## src/rtl/ram_access_ctrl_pkg.sv

```systemverilog
// Shared types for the internal-RAM access sequencer: op codes, FSM states, widths
// and small op-classification helpers.
package ram_access_ctrl_pkg;

  localparam int AW = 8;
  localparam int DW = 8;

  typedef enum logic [2:0] {
    OP_RD_BYTE = 3'd0,
    OP_WR_BYTE = 3'd1,
    OP_RD_BIT  = 3'd2,
    OP_WR_BIT  = 3'd3,
    OP_SETB    = 3'd4,
    OP_CLRB    = 3'd5,
    OP_CPLB    = 3'd6,
    OP_INC_DEC = 3'd7
  } op_t;

  typedef enum logic [2:0] {
    ST_IDLE    = 3'd0,
    ST_READ    = 3'd1,
    ST_CAPTURE = 3'd2,
    ST_WRITE   = 3'd3,
    ST_RESP    = 3'd4
  } state_t;

  function automatic logic is_bit_op(input op_t op);
    return (op == OP_RD_BIT) || (op == OP_WR_BIT) || (op == OP_SETB) ||
           (op == OP_CLRB) || (op == OP_CPLB);
  endfunction

  function automatic logic needs_read(input op_t op);
    return (op != OP_WR_BYTE) && (op != OP_WR_BIT);
  endfunction

  function automatic logic needs_write(input op_t op);
    return (op != OP_RD_BYTE) && (op != OP_RD_BIT);
  endfunction

endpackage

```

## src/rtl/ram_access_ctrl_if.sv

```systemverilog
// Request/response channel from the execute stage plus the bus to the internal RAM.
// The sequencer uses the slave modport; the CPU/RAM environment uses master.
interface ram_access_ctrl_if;
  import ram_access_ctrl_pkg::*;

  logic          req_valid;
  logic          req_ready;
  op_t           req_op;
  logic [AW-1:0] req_addr;
  logic [DW-1:0] req_data;
  logic          req_bit;
  logic          resp_valid;
  logic [DW-1:0] resp_data;
  logic          resp_bit;
  logic          resp_err;
  logic          ram_rd;
  logic          ram_wr;
  logic          ram_is_bit_addr;
  logic [AW-1:0] ram_addr;
  logic [DW-1:0] ram_in_data;
  logic          ram_in_bit_data;
  logic [DW-1:0] ram_out_data;
  logic          ram_out_bit_data;

  modport slave (
    input  req_valid, req_op, req_addr, req_data, req_bit,
    input  ram_out_data, ram_out_bit_data,
    output req_ready, resp_valid, resp_data, resp_bit, resp_err,
    output ram_rd, ram_wr, ram_is_bit_addr, ram_addr, ram_in_data, ram_in_bit_data
  );

  modport master (
    output req_valid, req_op, req_addr, req_data, req_bit,
    output ram_out_data, ram_out_bit_data,
    input  req_ready, resp_valid, resp_data, resp_bit, resp_err,
    input  ram_rd, ram_wr, ram_is_bit_addr, ram_addr, ram_in_data, ram_in_bit_data
  );

endinterface

```

## src/rtl/ram_access_ctrl_rmw_alu.sv

```systemverilog
// Combinational modify step of read-modify-write ops: turns the captured byte/bit
// into the value to write back (or to return, for plain reads).
module rmw_alu
  import ram_access_ctrl_pkg::*;
(
  input  op_t           op,
  input  logic          dec,
  input  logic [DW-1:0] byte_in,
  input  logic          bit_in,
  output logic [DW-1:0] byte_out,
  output logic          bit_out
);

  localparam logic [DW-1:0] ONE = {{(DW-1){1'b0}}, 1'b1};

  always_comb begin
    byte_out = byte_in;
    bit_out  = bit_in;
    case (op)
      OP_SETB:    bit_out  = 1'b1;
      OP_CLRB:    bit_out  = 1'b0;
      OP_CPLB:    bit_out  = ~bit_in;
      OP_INC_DEC: byte_out = dec ? (byte_in - ONE) : (byte_in + ONE);
      default:    ;
    endcase
  end

endmodule

```

## src/rtl/ram_access_ctrl.sv

```systemverilog
// Sequencer between the execute stage and the internal data RAM: one op in flight,
// read/capture/write/respond stages, SFR-range addresses rejected without RAM access.
module ram_access_ctrl
  import ram_access_ctrl_pkg::*;
(
  input  logic        clk,
  input  logic        rst_n,
  ram_access_ctrl_if.slave bus
);

  state_t        state_reg, state_next;
  op_t           op_reg;
  logic [AW-1:0] addr_reg;
  logic          dec_reg;
  logic          err_reg;
  logic [DW-1:0] res_byte_reg;
  logic          res_bit_reg;
  logic          resp_valid_reg;
  logic [DW-1:0] resp_data_reg;
  logic          resp_bit_reg;
  logic          resp_err_reg;

  logic          xfer;
  logic [DW-1:0] alu_byte;
  logic          alu_bit;
  logic          rd_drive, wr_drive, is_bit_drive, in_bit_drive;
  logic [AW-1:0] addr_drive;
  logic [DW-1:0] in_data_drive;

  assign xfer = bus.req_valid && (state_reg == ST_IDLE);

  rmw_alu u_rmw_alu (
    .op       (op_reg),
    .dec      (dec_reg),
    .byte_in  (bus.ram_out_data),
    .bit_in   (bus.ram_out_bit_data),
    .byte_out (alu_byte),
    .bit_out  (alu_bit)
  );

  always_ff @(posedge clk or negedge rst_n) begin
    if (!rst_n) begin
      state_reg      <= ST_IDLE;
      op_reg         <= OP_RD_BYTE;
      addr_reg       <= '0;
      dec_reg        <= 1'b0;
      err_reg        <= 1'b0;
      res_byte_reg   <= '0;
      res_bit_reg    <= 1'b0;
      resp_valid_reg <= 1'b0;
      resp_data_reg  <= '0;
      resp_bit_reg   <= 1'b0;
      resp_err_reg   <= 1'b0;
    end else begin
      state_reg      <= state_next;
      resp_valid_reg <= (state_reg == ST_RESP);
      // Write ops carry their data straight through res_*; read ops overwrite it in CAPTURE.
      if (xfer) begin
        op_reg       <= bus.req_op;
        addr_reg     <= bus.req_addr;
        dec_reg      <= bus.req_data[0];
        err_reg      <= bus.req_addr[AW-1];
        res_byte_reg <= bus.req_data;
        res_bit_reg  <= bus.req_bit;
      end
      if (state_reg == ST_CAPTURE) begin
        res_byte_reg <= alu_byte;
        res_bit_reg  <= alu_bit;
      end
      if (state_reg == ST_RESP) begin
        resp_err_reg  <= err_reg;
        resp_data_reg <= (err_reg || is_bit_op(op_reg)) ? '0 : res_byte_reg;
        resp_bit_reg  <= (!err_reg && is_bit_op(op_reg)) ? res_bit_reg : 1'b0;
      end
    end
  end

  // Outside READ/WRITE the RAM must see is_bit_addr=1, otherwise it performs a byte write.
  always_comb begin
    state_next    = state_reg;
    rd_drive      = 1'b0;
    wr_drive      = 1'b0;
    is_bit_drive  = 1'b1;
    addr_drive    = '0;
    in_data_drive = '0;
    in_bit_drive  = 1'b0;
    case (state_reg)
      ST_IDLE: begin
        if (bus.req_valid) begin
          if (bus.req_addr[AW-1])          state_next = ST_RESP;
          else if (needs_read(bus.req_op)) state_next = ST_READ;
          else                             state_next = ST_WRITE;
        end
      end
      ST_READ: begin
        rd_drive     = 1'b1;
        is_bit_drive = is_bit_op(op_reg);
        addr_drive   = addr_reg;
        state_next   = ST_CAPTURE;
      end
      ST_CAPTURE: begin
        state_next = needs_write(op_reg) ? ST_WRITE : ST_RESP;
      end
      ST_WRITE: begin
        wr_drive     = 1'b1;
        is_bit_drive = is_bit_op(op_reg);
        addr_drive   = addr_reg;
        if (is_bit_op(op_reg)) in_bit_drive  = res_bit_reg;
        else                   in_data_drive = res_byte_reg;
        state_next   = ST_RESP;
      end
      ST_RESP: state_next = ST_IDLE;
      default: state_next = ST_IDLE;
    endcase
  end

  assign bus.req_ready       = (state_reg == ST_IDLE);
  assign bus.resp_valid      = resp_valid_reg;
  assign bus.resp_data       = resp_data_reg;
  assign bus.resp_bit        = resp_bit_reg;
  assign bus.resp_err        = resp_err_reg;
  assign bus.ram_rd          = rd_drive;
  assign bus.ram_wr          = wr_drive;
  assign bus.ram_is_bit_addr = is_bit_drive;
  assign bus.ram_addr        = addr_drive;
  assign bus.ram_in_data     = in_data_drive;
  assign bus.ram_in_bit_data = in_bit_drive;

endmodule

```

## src/flat_wrapper.sv

```systemverilog
// flat-port wrapper written by rule: the top's interface ports become plain ports
module ram_access_ctrl_flat import ram_access_ctrl_pkg::*;
  (clk, rst_n, bus_req_valid, bus_req_op, bus_req_addr, bus_req_data, bus_req_bit, bus_ram_out_data, bus_ram_out_bit_data, bus_req_ready, bus_resp_valid, bus_resp_data, bus_resp_bit, bus_resp_err, bus_ram_rd, bus_ram_wr, bus_ram_is_bit_addr, bus_ram_addr, bus_ram_in_data, bus_ram_in_bit_data);
  ram_access_ctrl_if bus_i ();
  input  logic clk;
  input  logic rst_n;
  input wire logic [$bits(bus_i.req_valid)-1:0] bus_req_valid;
  input wire logic [$bits(bus_i.req_op)-1:0] bus_req_op;
  input wire logic [$bits(bus_i.req_addr)-1:0] bus_req_addr;
  input wire logic [$bits(bus_i.req_data)-1:0] bus_req_data;
  input wire logic [$bits(bus_i.req_bit)-1:0] bus_req_bit;
  input wire logic [$bits(bus_i.ram_out_data)-1:0] bus_ram_out_data;
  input wire logic [$bits(bus_i.ram_out_bit_data)-1:0] bus_ram_out_bit_data;
  output wire logic [$bits(bus_i.req_ready)-1:0] bus_req_ready;
  output wire logic [$bits(bus_i.resp_valid)-1:0] bus_resp_valid;
  output wire logic [$bits(bus_i.resp_data)-1:0] bus_resp_data;
  output wire logic [$bits(bus_i.resp_bit)-1:0] bus_resp_bit;
  output wire logic [$bits(bus_i.resp_err)-1:0] bus_resp_err;
  output wire logic [$bits(bus_i.ram_rd)-1:0] bus_ram_rd;
  output wire logic [$bits(bus_i.ram_wr)-1:0] bus_ram_wr;
  output wire logic [$bits(bus_i.ram_is_bit_addr)-1:0] bus_ram_is_bit_addr;
  output wire logic [$bits(bus_i.ram_addr)-1:0] bus_ram_addr;
  output wire logic [$bits(bus_i.ram_in_data)-1:0] bus_ram_in_data;
  output wire logic [$bits(bus_i.ram_in_bit_data)-1:0] bus_ram_in_bit_data;
  assign bus_i.req_valid = bus_req_valid;
  assign bus_i.req_op = bus_req_op;
  assign bus_i.req_addr = bus_req_addr;
  assign bus_i.req_data = bus_req_data;
  assign bus_i.req_bit = bus_req_bit;
  assign bus_i.ram_out_data = bus_ram_out_data;
  assign bus_i.ram_out_bit_data = bus_ram_out_bit_data;
  assign bus_req_ready = bus_i.req_ready;
  assign bus_resp_valid = bus_i.resp_valid;
  assign bus_resp_data = bus_i.resp_data;
  assign bus_resp_bit = bus_i.resp_bit;
  assign bus_resp_err = bus_i.resp_err;
  assign bus_ram_rd = bus_i.ram_rd;
  assign bus_ram_wr = bus_i.ram_wr;
  assign bus_ram_is_bit_addr = bus_i.ram_is_bit_addr;
  assign bus_ram_addr = bus_i.ram_addr;
  assign bus_ram_in_data = bus_i.ram_in_data;
  assign bus_ram_in_bit_data = bus_i.ram_in_bit_data;
  ram_access_ctrl u_core (.clk(clk), .rst_n(rst_n), .bus(bus_i));
endmodule
```

## config.mk

```make
export PLATFORM = asap7
export DESIGN_NAME = ram_access_ctrl_flat
export DESIGN_NICKNAME = d
export VERILOG_FILES = /design/src/rtl/ram_access_ctrl_pkg.sv /design/src/rtl/ram_access_ctrl_if.sv /design/src/rtl/ram_access_ctrl_rmw_alu.sv /design/src/rtl/ram_access_ctrl.sv /design/src/flat_wrapper.sv
export SDC_FILE = /design/constraint.sdc
export NUM_CORES = 1
export LEC_CHECK = 0
export BUFFER_PORTS_ARGS = -buffer_cell BUFx2_ASAP7_75t_R
export CAP_MARGIN = 10
export CORE_ASPECT_RATIO = 1.4
export CORE_MARGIN = 0.75
export CORE_UTILIZATION = 45
export CORNER = TC
export DETAILED_ROUTE_END_ITERATION = 16
export GPL_TIMING_DRIVEN = 0
export PLACE_DENSITY = 0.66
export SLEW_MARGIN = 25
export SYNTH_ARGS = -nofsm -noshare
export SYNTH_HDL_FRONTEND = slang
export SYNTH_HIERARCHICAL = 1
export SYNTH_MINIMUM_KEEP_SIZE = 0
export SYNTH_SLANG_ARGS = --single-unit
```

## constraint.sdc

```tcl
# times in ps, capacitances in fF
create_clock -name clk -period 360 [get_ports clk]
set_input_delay 36 -clock clk [delete_from_list [all_inputs] [get_ports clk]]
set_output_delay 36 -clock clk [all_outputs]
set_load 0.5 [all_outputs]
```

Word level (Yosys, flattened, before mapping)
Cells that the tools add are included.

operators by class
  bitwise logic cells = 1
  eq/ne operators = 14
  mux-type cells = 22
  reductions and logical operators = 14
  add/sub/neg operators = 2

operators with widths
  cell                                                   number
  two-way mux 8 bit                                      8
  == test 3 bit, second input constant                   5
  == test 3 x 2 -> 1 bit, second input constant          4
  one-hot mux 3 bit (4 select lines)                     1
  two-way mux 3 bit                                      3
  adder 8 x 1 -> 8 bit, second input constant            1
  two-way mux 1 bit                                      8
  subtractor 8 x 1 -> 8 bit, second input constant       1
  inequality test 3 x 2 -> 1 bit, second input constant  2
  logical OR 1 bit                                       5
  logical AND 1 bit                                      4
  == test 3 x 1 -> 1 bit, second input constant          1
  zero test 3 bit                                        1
  inequality test 3 x 1 -> 1 bit, second input constant  1
  one-hot mux 1 bit (3 select lines)                     1
  nonzero test 3 bit                                     1
  two-way mux 2 bit                                      1
  inequality test 2 bit, second input constant           1
  nonzero test 2 bit                                     1
  OR reduction 2 bit                                     1
  zero test 1 bit                                        1
  inverter 1 bit                                         1

word-level totals
  bits in registers = 36
  output and inout port bits = 32
  logic and storage cells = 64

Depth between registers and ports, before layout
Gate-level depths: netlist of the first run.

  depth after elaboration = 7
  mapped depth = 7
  mapped depth without buffers = 7

Cells and area by module
Netlist of the first run, hierarchy kept.

modules (own cells, without submodules)
  module           area each (µm²)  instances  cells an instance  seq. area each (µm²)
  ram_access_ctrl  26.886           1          184                13.268
  rmw_alu          4.753            1          44                 0.000

Least setup slack after synthesis of the first run
No wires, ideal clock.

  path type = reg2reg
  from = register u_core.dec_reg
  to = register u_core.res_byte_reg[4]
  data arrival time = 241.4 ps
  buffers on the path = 0
  cell stages (with the launch flop) = 8
  slack = 99.6 ps
  setup time = 18.9 ps
  clock period less this slack = 260.4 ps
  cell sequence = DFFASRHQNx1 -> INVx1 -> FAx1 -> INVx1 -> AND4x2 -> OA21x2 -> XOR2x2 -> OA21x2

on the way
  longest elaborated chain between the ends = 3

RTL lines
  what                      RTL line                       text
  start: declaration        ram_access_ctrl.sv:14          logic dec_reg;
  start signal: assignment  ram_access_ctrl.sv:61          dec_reg <= bus.req_data[0];
  two-way mux 8 bit         ram_access_ctrl_rmw_alu.sv:23  OP_INC_DEC: byte_out = dec ? (byte_in - ONE) : (byte_in + ONE);
  two-way mux 8 bit         ram_access_ctrl_rmw_alu.sv:19  case (op)
  via u_core.alu_byte[4]    ram_access_ctrl.sv:24          logic [DW-1:0] alu_byte;
  two-way mux 8 bit         ram_access_ctrl.sv:66          if (state_reg == ST_CAPTURE) begin
  end signal: assignment    ram_access_ctrl.sv:63          res_byte_reg <= bus.req_data;
  end signal: assignment    ram_access_ctrl.sv:67          res_byte_reg <= alu_byte;
  end: declaration          ram_access_ctrl.sv:16          logic [DW-1:0] res_byte_reg;

The timed path passes the listed nets, and every way through them passes these cells.
A chain may end at the register's enable or synchronous reset.

Worst setup path after layout of the first run
  from = register u_core.op_reg[2]
  to = output bus_ram_in_data[7]

on the way
  longest elaborated chain between the ends = 7
  elaborated cells on any way between the ends = 11

RTL lines
  what                            RTL line                   text
  start: declaration              ram_access_ctrl.sv:12      op_t op_reg;
  start signal: assignment        ram_access_ctrl.sv:59      op_reg <= bus.req_op;
  == test 3 x 2 -> 1 bit          ram_access_ctrl_pkg.sv:28  return (op == OP_RD_BIT) || (op == OP_WR_BIT) || (op == OP_SETB) ||
  logical OR 1 bit (3 in series)  ram_access_ctrl_pkg.sv:28
  logical OR 1 bit (*)            ram_access_ctrl_pkg.sv:29  (op == OP_CLRB) || (op == OP_CPLB);
  two-way mux 8 bit (*)           ram_access_ctrl.sv:108     if (is_bit_op(op_reg)) in_bit_drive = res_bit_reg;
  two-way mux 8 bit (*)           ram_access_ctrl.sv:87      case (state_reg)
  end: declaration                flat_wrapper.sv:23         output wire logic [$bits(bus_i.ram_in_data)-1:0] bus_ram_in_data;

Mark *: on every way between the ends. The rest lies on a longest branch, timed or not.

==> run metrics, run 1 <==
PortBufs 63; number of CTS-inserted buffers 5; reg2reg path depth 7; post-synthesis sequential area ratio 41.9%; Critical path buffers and inverters 2; Syn-to-layout area delta 29.7%; Power Dens Cells 15300 nW/um^2; Sw Ratio 39.1%; cells after synthesis 228; # resized after CTS 0; DP Area 39.8 um^2; chip height 11.4 um; Placer Congestion 0.533; worst-path cell chain OR3x1 -> AND2x2 -> OR3x1 -> BUFx6f -> NOR2x2 -> BUFx2; first-pass GRT wire length 967 um; Tmin final 329 ps; RSZ-0062 raised after global routing false; Skew-Pair Late Insertion Delay 51 ps; Fin Clk Skew 4.29 ps; Avg Cell Area, Syn 0.139 um^2; Fmax 3040 MHz; CP Data Required Time 324 ps; setup bufs post-CTS 0; final hold vios 0; synthesis-stage register bit count 35; clock root cell BUFx2; Die X 8.59 um; part of the power in registers 36.1%; maximum vdd drop 0.00294 V; I/O Pins 64; DRT Pass-1 Iters 2; FF-to-FF End u_core/res_byte_reg[4]$_DFFE_PN0P_; DIE AREA 98.1 um^2; Slowest cell on crit path DFFASRHQNx1; GRT Total Usage 7.43%; worst hold path type input pin to asynchronous set/reset pin; via count 2321; ranking of synthesized cells by area DFFASRHQNx1 42%, OA21x2 6.5%, INVx1 5.3%, AO221x1 4.1%, NOR2x1 4.1%; leak pwr 29.6 nW; critical path type flop to output pin; Starting Density 46.0%; Synthesis Warnings 34; Slew Limit Fails 0; Vias/cell 5.63; Rel. slew slack 53.4%; Worst setup endpoint bus_ram_in_data[7]; post-route ant nets 0; Max-cap violations 0; vias in the first global route 2241; P_int 382 uW; CTS Sinks 35; Reg2Reg Setup Slack 83 ps; fill cell count 379; Startpoint Class flop; clk buf depth 2; clock-pin slew on the worst setup and hold paths 32 ps; Synth top area share 41.9%; Worst setup EP type output pin; final wirelength 572 um; core footprint 68.8 um^2; Worst Setup SP u_core/op_reg[2]$_DFFE_PN0P_; initial DRC count 36; Top cell by count, worst path OR3x1; htree depth 2; largest net degree at the start of global routing 36; critical path depth 6; TNS Setup 0 ps; Synth cell types 34; commonest non-fill, non-tap cells in the layout 79 x BUFx2, 38 x INVx1, 35 x DFFASRHQNx1, 35 x TIEHIx1, 20 x OA21x2; Crit path arrival time 293 ps; final worst-path cycle share 91.5%; hpwl dp 463 um; post-place setup slack 89.9 ps; Synth area leader DFFASRHQNx1; worst reg2reg path startpoint u_core/dec_reg$_DFFE_PN0P_; top cell family by delay on the critical path simple AND/OR/NAND/NOR gates; Comb power frac 53.1%; DR WL/cell 1.39 um; Remaining DRCs 0; final setup margin 30.7 ps; layout cell share with drive strength beyond 1 42.6%; GRT overflow 0; worst-margin pin slew 149 ps; sw power 246 uW; CTS tree done; slowest stage delay, CP 78 ps; synthesized area 31.6 um^2; Fin Hold WS 6.66 ps; Finish-stage setup viols 0; fin nets 372; n_diodes 0; clock group share of total power 10.8%; FP Rows 36; CP max FO 8; outcome finished, final reports clean; post-route cell area 41.0 um^2; commonest non-fill, non-tap cell in the layout BUFx2
[worst reg2reg max path, stage by stage (launching register included)]
cell and delay (ps):
DFFASRHQNx1 60, INVx1 37, FAx1 43, INVx1 23, AND4x2 36, OA21x2 23, XOR2x2 22, OA21x2 20
[worst min path at each step]
stage                                         from                             endpoint  slack, ps  depth (start not counted)
2_1_floorplan                                rst_n       u_core/addr_reg[0]$_DFFE_PN0P_         15                          0
3_3_place_gp   u_core/bus.resp_data[1]$_DFFE_PN0P_  u_core/bus.resp_data[1]$_DFFE_PN0P_         56                          1
3_5_place_dp   u_core/bus.resp_data[4]$_DFFE_PN0P_  u_core/bus.resp_data[4]$_DFFE_PN0P_         57                          1
4_1_cts                            bus_req_addr[0]       u_core/addr_reg[0]$_DFFE_PN0P_        0.4                          2
5_1_grt                        bus_ram_out_data[7]   u_core/res_byte_reg[7]$_DFFE_PN0P_          6                          3
6_report                                     rst_n       u_core/addr_reg[4]$_DFFE_PN0P_          7                          1
[what timing repair did]
action | CTS | global route
hold endpoints to repair | 6 | 1
setup endpoints to repair | 0 | 0
hold buffers | 6 | 1
[through the flow]
step	instances	power (mW)	util, %
2_1_floorplan	262	0.499	-
3_3_place_gp	397	0.561	57.9
3_5_place_dp	397	0.564	57.9
4_1_cts	411	0.632	59.6
5_1_grt	412	0.655	59.7
6_report	412	0.628	59.7
[final cells by class]
type / instances / area (um^2) / area share [%]
Tie cell: 35 / 1.53 / 3.73
Timing Repair Buffer: 70 / 5.10 / 12.4
Inverter: 41 / 1.85 / 4.51
Clock buffer: 8 / 0.714 / 1.74
Multi-Input combinational cell: 140 / 15.2 / 36.9
Sequential cell: 35 / 13.3 / 32.3
Tap cell: 72 / 2.10 / 5.12
Buffer: 11 / 1.31 / 3.20
[power groups by stage]
stage | combinational [mW] | clock [mW] | sequential (mW)
2_1_floorplan | 0.273 | 0 | 0.226
3_3_place_gp | 0.331 | 0 | 0.230
3_5_place_dp | 0.333 | 0 | 0.231
4_1_cts | 0.335 | 0.0693 | 0.227
5_1_grt | 0.351 | 0.0736 | 0.231
6_report | 0.333 | 0.0678 | 0.227
[cell usage after synthesis, drive strengths merged]
| cell type | n |
|---|---|
| INV | 41 |
| AO221 | 9 |
| NAND2 | 5 |
| OR2 | 2 |
| AO32 | 1 |
| AND5 | 1 |
| XNOR2 | 3 |
| AND4 | 10 |
| NOR3 | 2 |
| AOI21 | 1 |
| BUF | 11 |
| DFFASRHQN | 35 |
| TIEHI | 1 |
| AO21 | 15 |
| OA21 | 20 |
| XOR2 | 5 |
| FA | 1 |
| OAI21 | 8 |
| AND2 | 7 |
| AND3 | 11 |
| OR3 | 14 |
| NOR2 | 23 |
| OR4 | 1 |
| NAND3 | 1 |
[cells by family after synthesis]
group / Yosys count / share of synthesized area, %
AOI/OAI and AO/OA: 54 / 18.5
xor gates and xnor gates: 8 / 4.10
adders and majority gates: 1 / 0.645
buffers and inverters: 52 / 10.0
DFF: 35 / 41.9
other: 1 / 0.138
and+or+nand+nor: 77 / 24.7
[per-layer routing]
layer | vias to the layer above | wire [um] | GRT usage, %
M1 | 940 | - | -
M2 | 1232 | 193 | 14.0
M3 | 109 | 305 | 16.1
M4 | 40 | 44 | 3.00
M5 | 0 | 29 | 2.98
M6 | 0 | 0 | 0
M7 | - | 0 | 0
No activity file was read; power rests on OpenSTA's default activity.
==> run 2, diff against run 1 <==
Settings changed: REMOVE_ABC_BUFFERS set to 1.
==> run 2 against run 1 <==
Die area unchanged. Highest routed layer unchanged. Worst setup slack worse by 16 ps. Core utilization down 1.0 points. Final cell count down 1.7%. Largest cell class unchanged. Critical path depth down 1. Clock skew up 0.27 ps. First-iteration DRC count up 28%.
==> run metrics, run 2 (synthesized netlist as in run 1, its figures left out) <==
outcome finished, final reports clean; worst-path cell chain OR3x1 -> AND2x2 -> OR3x2 -> NOR2x2 -> BUFx2; clk buf depth 2 (unchanged); Rel. slew slack 48.8% (-4.6 points); Slowest cell on crit path DFFASRHQNx1; Startpoint Class flop; Starting Density 46.0% (unchanged); Reg2Reg Setup Slack 64 ps (-19 ps); Tmin final 345 ps (+16.1 ps); first-pass GRT wire length 936 um (-3.2%); RSZ-0062 raised after global routing false; final worst-path cycle share 95.9% (+4.5 points); Fin Hold WS 4.35 ps (-2.31 ps); worst reg2reg path startpoint u_core/state_reg[1]$_DFFE_PN0P_; I/O Pins 64 (unchanged); Slew Limit Fails 0 (unchanged); maximum vdd drop 0.00424 V (+44%); hpwl dp 444 um (-4.1%); Vias/cell 5.60 (-0.68%); clock root cell BUFx2; CTS tree done; clock-pin slew on the worst setup and hold paths 33 ps (about the same); Remaining DRCs 0 (unchanged); post-route cell area 40.4 um^2 (-1.7%); PortBufs 63 (unchanged); Placer Congestion 0.521 (-2.2%); FF-to-FF End u_core/res_byte_reg[0]$_DFFE_PN0P_; layout cell share with drive strength beyond 1 41.7% (-0.91 points); fill cell count 415 (+9.5%); chip height 11.4 um (unchanged); CTS Sinks 35 (unchanged); non-filler cells, final 405 (-1.7%); commonest non-fill, non-tap cell in the layout BUFx2; vias in the first global route 2180 (-2.7%); leak pwr 28.2 nW (-5.0%); reg2reg path depth 3 (-4); Fmax 2900 MHz (-4.6%); final wirelength 559 um (-2.3%); slowest stage delay, CP 79 ps (about the same); Die X 8.59 um (unchanged); initial DRC count 46 (+28%); CP max FO 8 (unchanged); largest net degree at the start of global routing 36 (unchanged); TNS Setup 0 ps (unchanged); via count 2266 (-2.4%); GRT Total Usage 7.27% (-0.16 points); Finish-stage setup viols 0 (unchanged); DP Area 38.5 um^2 (-3.3%); worst-margin pin slew 164 ps (+14.6 ps); placed insts 386 (-2.8%); GRT overflow 0 (unchanged); CP Data Required Time 324 ps (about the same); Skew-Pair Late Insertion Delay 51 ps (about the same); critical path type flop to output pin; post-route ant nets 0 (unchanged); DIE AREA 98.1 um^2 (unchanged); n_diodes 0 (unchanged); DRT Pass-1 Iters 4 (+2); final hold vios 0 (unchanged); Power Dens Cells 15600 nW/um^2 (+1.9%); Multi-input gate area 15.2 um^2 (about the same); FP Rows 36 (unchanged); commonest non-fill, non-tap cells in the layout 75 x BUFx2, 38 x INVx1, 35 x DFFASRHQNx1, 35 x TIEHIx1, 20 x OA21x2; Max-cap violations 0 (unchanged); Reg area 13.3 um^2 (unchanged); number of CTS-inserted buffers 5 (unchanged); core footprint 68.8 um^2 (unchanged); DR WL/cell 1.38 um (-0.58%); Worst setup EP type output pin; Crit path arrival time 309 ps (+16 ps); htree depth 2 (unchanged); worst hold path type input pin to asynchronous set/reset pin; fin nets 365 (-1.9%); Fin Clk Skew 4.56 ps (+0.266 ps); Pwr Total 629 uW (+0.16%); Syn-to-layout area delta 27.6%
## run 2: critical path, delay by kind of cell, from the launching register on
family	cells	cell delay [ps]
AND/OR/NAND/NOR	4	154
flip-flops	1	79
buffers and inverters	1	21
## run 2: what timing repair did
action	in CTS	in global routing
endpoints found under the setup margin	8	8
endpoints found under the hold margin	7	0
setup buffers	1	3
hold buffers	7	0
resized for setup	1	0
## run 2: final cells by class
cell class / instances / area share (%)
Timing Repair Buffer: 74 / 13.5
Tap cell: 72 / 5.20
Tie cell: 35 / 3.79
Multi-Input combinational cell: 140 / 37.6
Inverter: 41 / 4.59
Clock buffer: 8 / 2.42
Sequential cell: 35 / 32.9
## run 2: routing by layer
layer | vias up | wire length [um] | share of wire [%] | global-route usage [%]
M5 | 0 | 35 | 6.3 | 3.70
M2 | 1193 | 192 | 34 | 13.9
M6 | 0 | 0 | 0 | 0
M1 | 926 | - | - | -
M3 | 105 | 299 | 53 | 16.0
M7 | - | 0 | 0 | 0
M4 | 42 | 31 | 5.5 | 1.77
## run 2: where the power goes
part / internal, mW / switching, mW / total [mW]
Combinational: 0.156 / 0.156 / 0.312
Sequential: 0.180 / 0.0500 / 0.230
Clock: 0.0489 / 0.0380 / 0.0869
## run 2: stage by stage
stage	utilization (%)	worst slack, ps
after global placement	56.0	10.5
after floorplan	-	62.9
after global routing	58.7	1.29
after detailed placement	56.0	11.1
after CTS	58.3	0.272
final	58.7	14.7
## run 2: how the worst max path moves through the flow
| stage | slack [ps] | depth (start not counted) | startpoint | endpoint |
|---|---|---|---|---|
| 6_report | 15 | 5 | u_core/op_reg[2]$_DFFE_PN0P_ | bus_ram_in_data[3] |
| 5_1_grt | 1 | 5 | u_core/op_reg[2]$_DFFE_PN0P_ | bus_ram_in_data[3] |
| 4_1_cts | 0.3 | 4 | u_core/state_reg[2]$_DFFE_PN0P_ | bus_ram_in_data[3] |
| 3_5_place_dp | 11 | 5 | u_core/state_reg[0]$_DFFE_PN0P_ | bus_ram_in_data[3] |
| 3_3_place_gp | 11 | 5 | u_core/state_reg[0]$_DFFE_PN0P_ | bus_ram_in_data[3] |
| 2_1_floorplan | 63 | 4 | u_core/state_reg[0]$_DFFE_PN0P_ | bus_ram_in_data[0] |
==> run 3, diff against run 2 <==
Settings changed: PLACE_DENSITY 0.66 to 0.67, SYNTH_HIERARCHICAL 1 to unset, SYNTH_MINIMUM_KEEP_SIZE 0 to unset.
==> run 3 against run 2 <==
Register-to-register slack lost 32 ps. Clock-buffer cell count is the same. Largest cell class unchanged. Non-clock buffer count is the same.
==> run metrics, run 3 <==
outcome finished, final reports clean; n_diodes 0 (unchanged); Multi-input gate area 13.9 um^2 (-8.5%); worst-margin pin slew 149 ps (-14.4 ps); Finish-stage setup viols 0 (unchanged); critical path type flop to output pin; Synth top area share 45.0% (+3.1 points); via count 2216 (-2.2%); Fin Clk Skew 5.70 ps (+1.14 ps); DR WL/cell 1.43 um (+3.8%); synthesized area 29.5 um^2 (-6.8%); final hold vios 0 (unchanged); vias in the first global route 2191 (+0.50%); Die X 8.34 um (-2.9%); TNS Setup 0 ps (unchanged); I/O Pins 64 (unchanged); top cells by count, synth 35 x DFFASRHQNx1, 34 x INVx1, 25 x NOR2x1, 22 x AO21x1, 11 x NAND2x1; Slowest cell on crit path DFFASRHQNx1; Avg Cell Area, Syn 0.140 um^2 (+1.2%); DRT Pass-1 Iters 3 (-1); Tmin final 345 ps (-0.547 ps); Synth area leader DFFASRHQNx1; Synthesis Warnings 1 (-97%); commonest non-fill, non-tap cells in the layout 77 x BUFx2, 35 x DFFASRHQNx1, 35 x TIEHIx1; Slew Limit Fails 0 (unchanged); DIE AREA 92.4 um^2 (-5.8%); Async SR Flop Fraction 100% (unchanged); Fin Hold WS 2.97 ps (-1.38 ps); Syn-to-layout area delta 30.8%; hpwl dp 454 um (+2.4%); PortBufs 63 (unchanged); CP Data Required Time 324 ps (about the same); chip height 11.1 um (-3.0%); Reg2Reg Setup Slack 32 ps (-32 ps); count leader, synth DFFASRHQNx1; placed insts 369 (-4.4%); synthesis-stage register bit count 35 (unchanged); clock root cell BUFx2; Reg area 13.3 um^2 (unchanged); GRT overflow 0 (unchanged); Synth cell types 32 (-5.9%); Rel. slew slack 53.3% (+4.5 points); post-route ant nets 0 (unchanged); Placer Congestion 0.515 (-1.2%); clk buf depth 2 (unchanged); layout cell share with drive strength beyond 1 35.4% (-6.3 points); final worst-path cycle share 95.8% (-0.15 points); fill cell count 395 (-4.8%); core footprint 64.3 um^2 (-6.5%); Remaining DRCs 0 (unchanged); maximum vdd drop 0.00351 V (-17%); slowest stage delay, CP 81 ps (+2 ps); Starting Density 45.9% (-0.16 points); worst-path cell chain OR3x2 -> NAND2x2 -> NAND2x1 -> NOR2x1 -> BUFx2; CTS Sinks 35 (unchanged); FP Rows 35 (-2.8%); non-filler cells, final 386 (-4.7%); GRT Total Usage 7.80% (+0.53 points); ranking of synthesized cells by area DFFASRHQNx1 45%, NOR2x1 7.4%, AO21x1 6.5%, INVx1 5.0%, OAI22x1 3.5%; leak pwr 25.3 nW (-10%); Pwr Total 561 uW (-11%); CTS tree done; Power Dens Cells 14600 nW/um^2 (-6.6%); worst hold path type input pin to flop; Most used DFF post-synth DFFASRHQNx1; final wirelength 553 um (-1.1%); fin nets 348 (-4.7%); cells after synthesis 210 (-7.9%); Worst setup EP type output pin; largest net degree at the start of global routing 36 (unchanged); Startpoint Class flop; commonest non-fill, non-tap cell in the layout BUFx2; Max-cap violations 0 (unchanged); RSZ-0062 raised after global routing false; htree depth 2 (unchanged); Vias/cell 5.74 (+2.6%); CP max FO 11 (+3); number of CTS-inserted buffers 5 (unchanged); Fmax 2900 MHz (+0.16%); Skew-Pair Late Insertion Delay 52 ps (about the same); clock-pin slew on the worst setup and hold paths 33 ps (about the same); post-synthesis sequential area ratio 45.0% (+3.1 points); Crit path arrival time 309 ps (about the same); initial DRC count 32 (-30%); first-pass GRT wire length 926 um (-1.1%)
-- run 3: kinds of logic after synthesis --
| logic type | synth area share [%] |
|---|---|
| other cells | 0.148 |
| simple gates | 21.7 |
| flops | 45.0 |
| compound gates | 20.1 |
| xor+xnor | 4.35 |
| fa+ha+maj | 0.692 |
| buf+inv | 8.01 |
-- run 3: timing repair --
item,in CTS,in global routing
endpoints found under the setup margin,6,3
setup buffers,0,1
hold buffers,4,4
resized for setup,2,0
hold endpoints to repair,4,4
-- run 3: per-layer routing --
layer / vias to the layer above / share of wire, % / GRT usage, % / wire (um)
M7: - / 0 / 0 / 0
M6: 0 / 0 / 0 / 0
M5: 0 / 6.3 / 4.06 / 35
M4: 41 / 7.8 / 1.79 / 43
M3: 118 / 53 / 17.1 / 293
M2: 1178 / 33 / 15.0 / 180
M1: 879 / - / - / -
-- run 3: where the power goes --
part	internal [mW]	total (mW)	switching [mW]	leakage, nW
logic	0.126	0.257	0.131	18.6
clock network	0.0353	0.0721	0.0367	0.887
registers	0.182	0.232	0.0503	5.85
-- run 3: final timing paths --
path | from | endpoint | depth (start not counted)
worst min register to register | u_core.res_byte_reg[4]$_DFFE_PN0P_ | u_core.bus.resp_data[4]$_DFFE_PN0P_ | 1
worst max register to register | u_core.state_reg[2]$_DFFE_PN0P_ | u_core.res_byte_reg[4]$_DFFE_PN0P_ | 6
worst min-delay path | bus_req_data[7] | u_core.res_byte_reg[7]$_DFFE_PN0P_ | 3
min in group asynchronous | rst_n | u_core.state_reg[2]$_DFFE_PN0P_ | 1
max in group asynchronous | rst_n | u_core.res_byte_reg[7]$_DFFE_PN0P_ | 1
worst max-delay path | u_core.op_reg[0]$_DFFE_PN0P_ | bus_ram_in_data[1] | 5
-- run 3: critical path: cells and delay by family, from the launching register on --
kind,cells,cell delay [ps]
buf+inv,1,21
flops,1,81
simple gates,4,152
-- run 3: metrics by stage --
stage	utilization, %	instance area [um^2]	setup slack [ps]
2_1_floorplan	-	30.1	2.03
5_1_grt	60.0	38.5	0.785
3_3_place_gp	57.1	36.7	-47.1
4_1_cts	59.4	38.2	10.3
6_report	60.0	38.5	15.2
3_5_place_dp	57.6	37.0	35.3
-- run 3: cell type report --
| cell class | instances | area share, % |
|---|---|---|
| tap | 70 | 5.30 |
| clock buffer | 8 | 2.04 |
| tie | 35 | 3.97 |
| timing repair buffer | 74 | 14.4 |
| sequential | 35 | 34.4 |
| inverter | 34 | 3.86 |
| multi-input combinational | 130 | 36.0 |
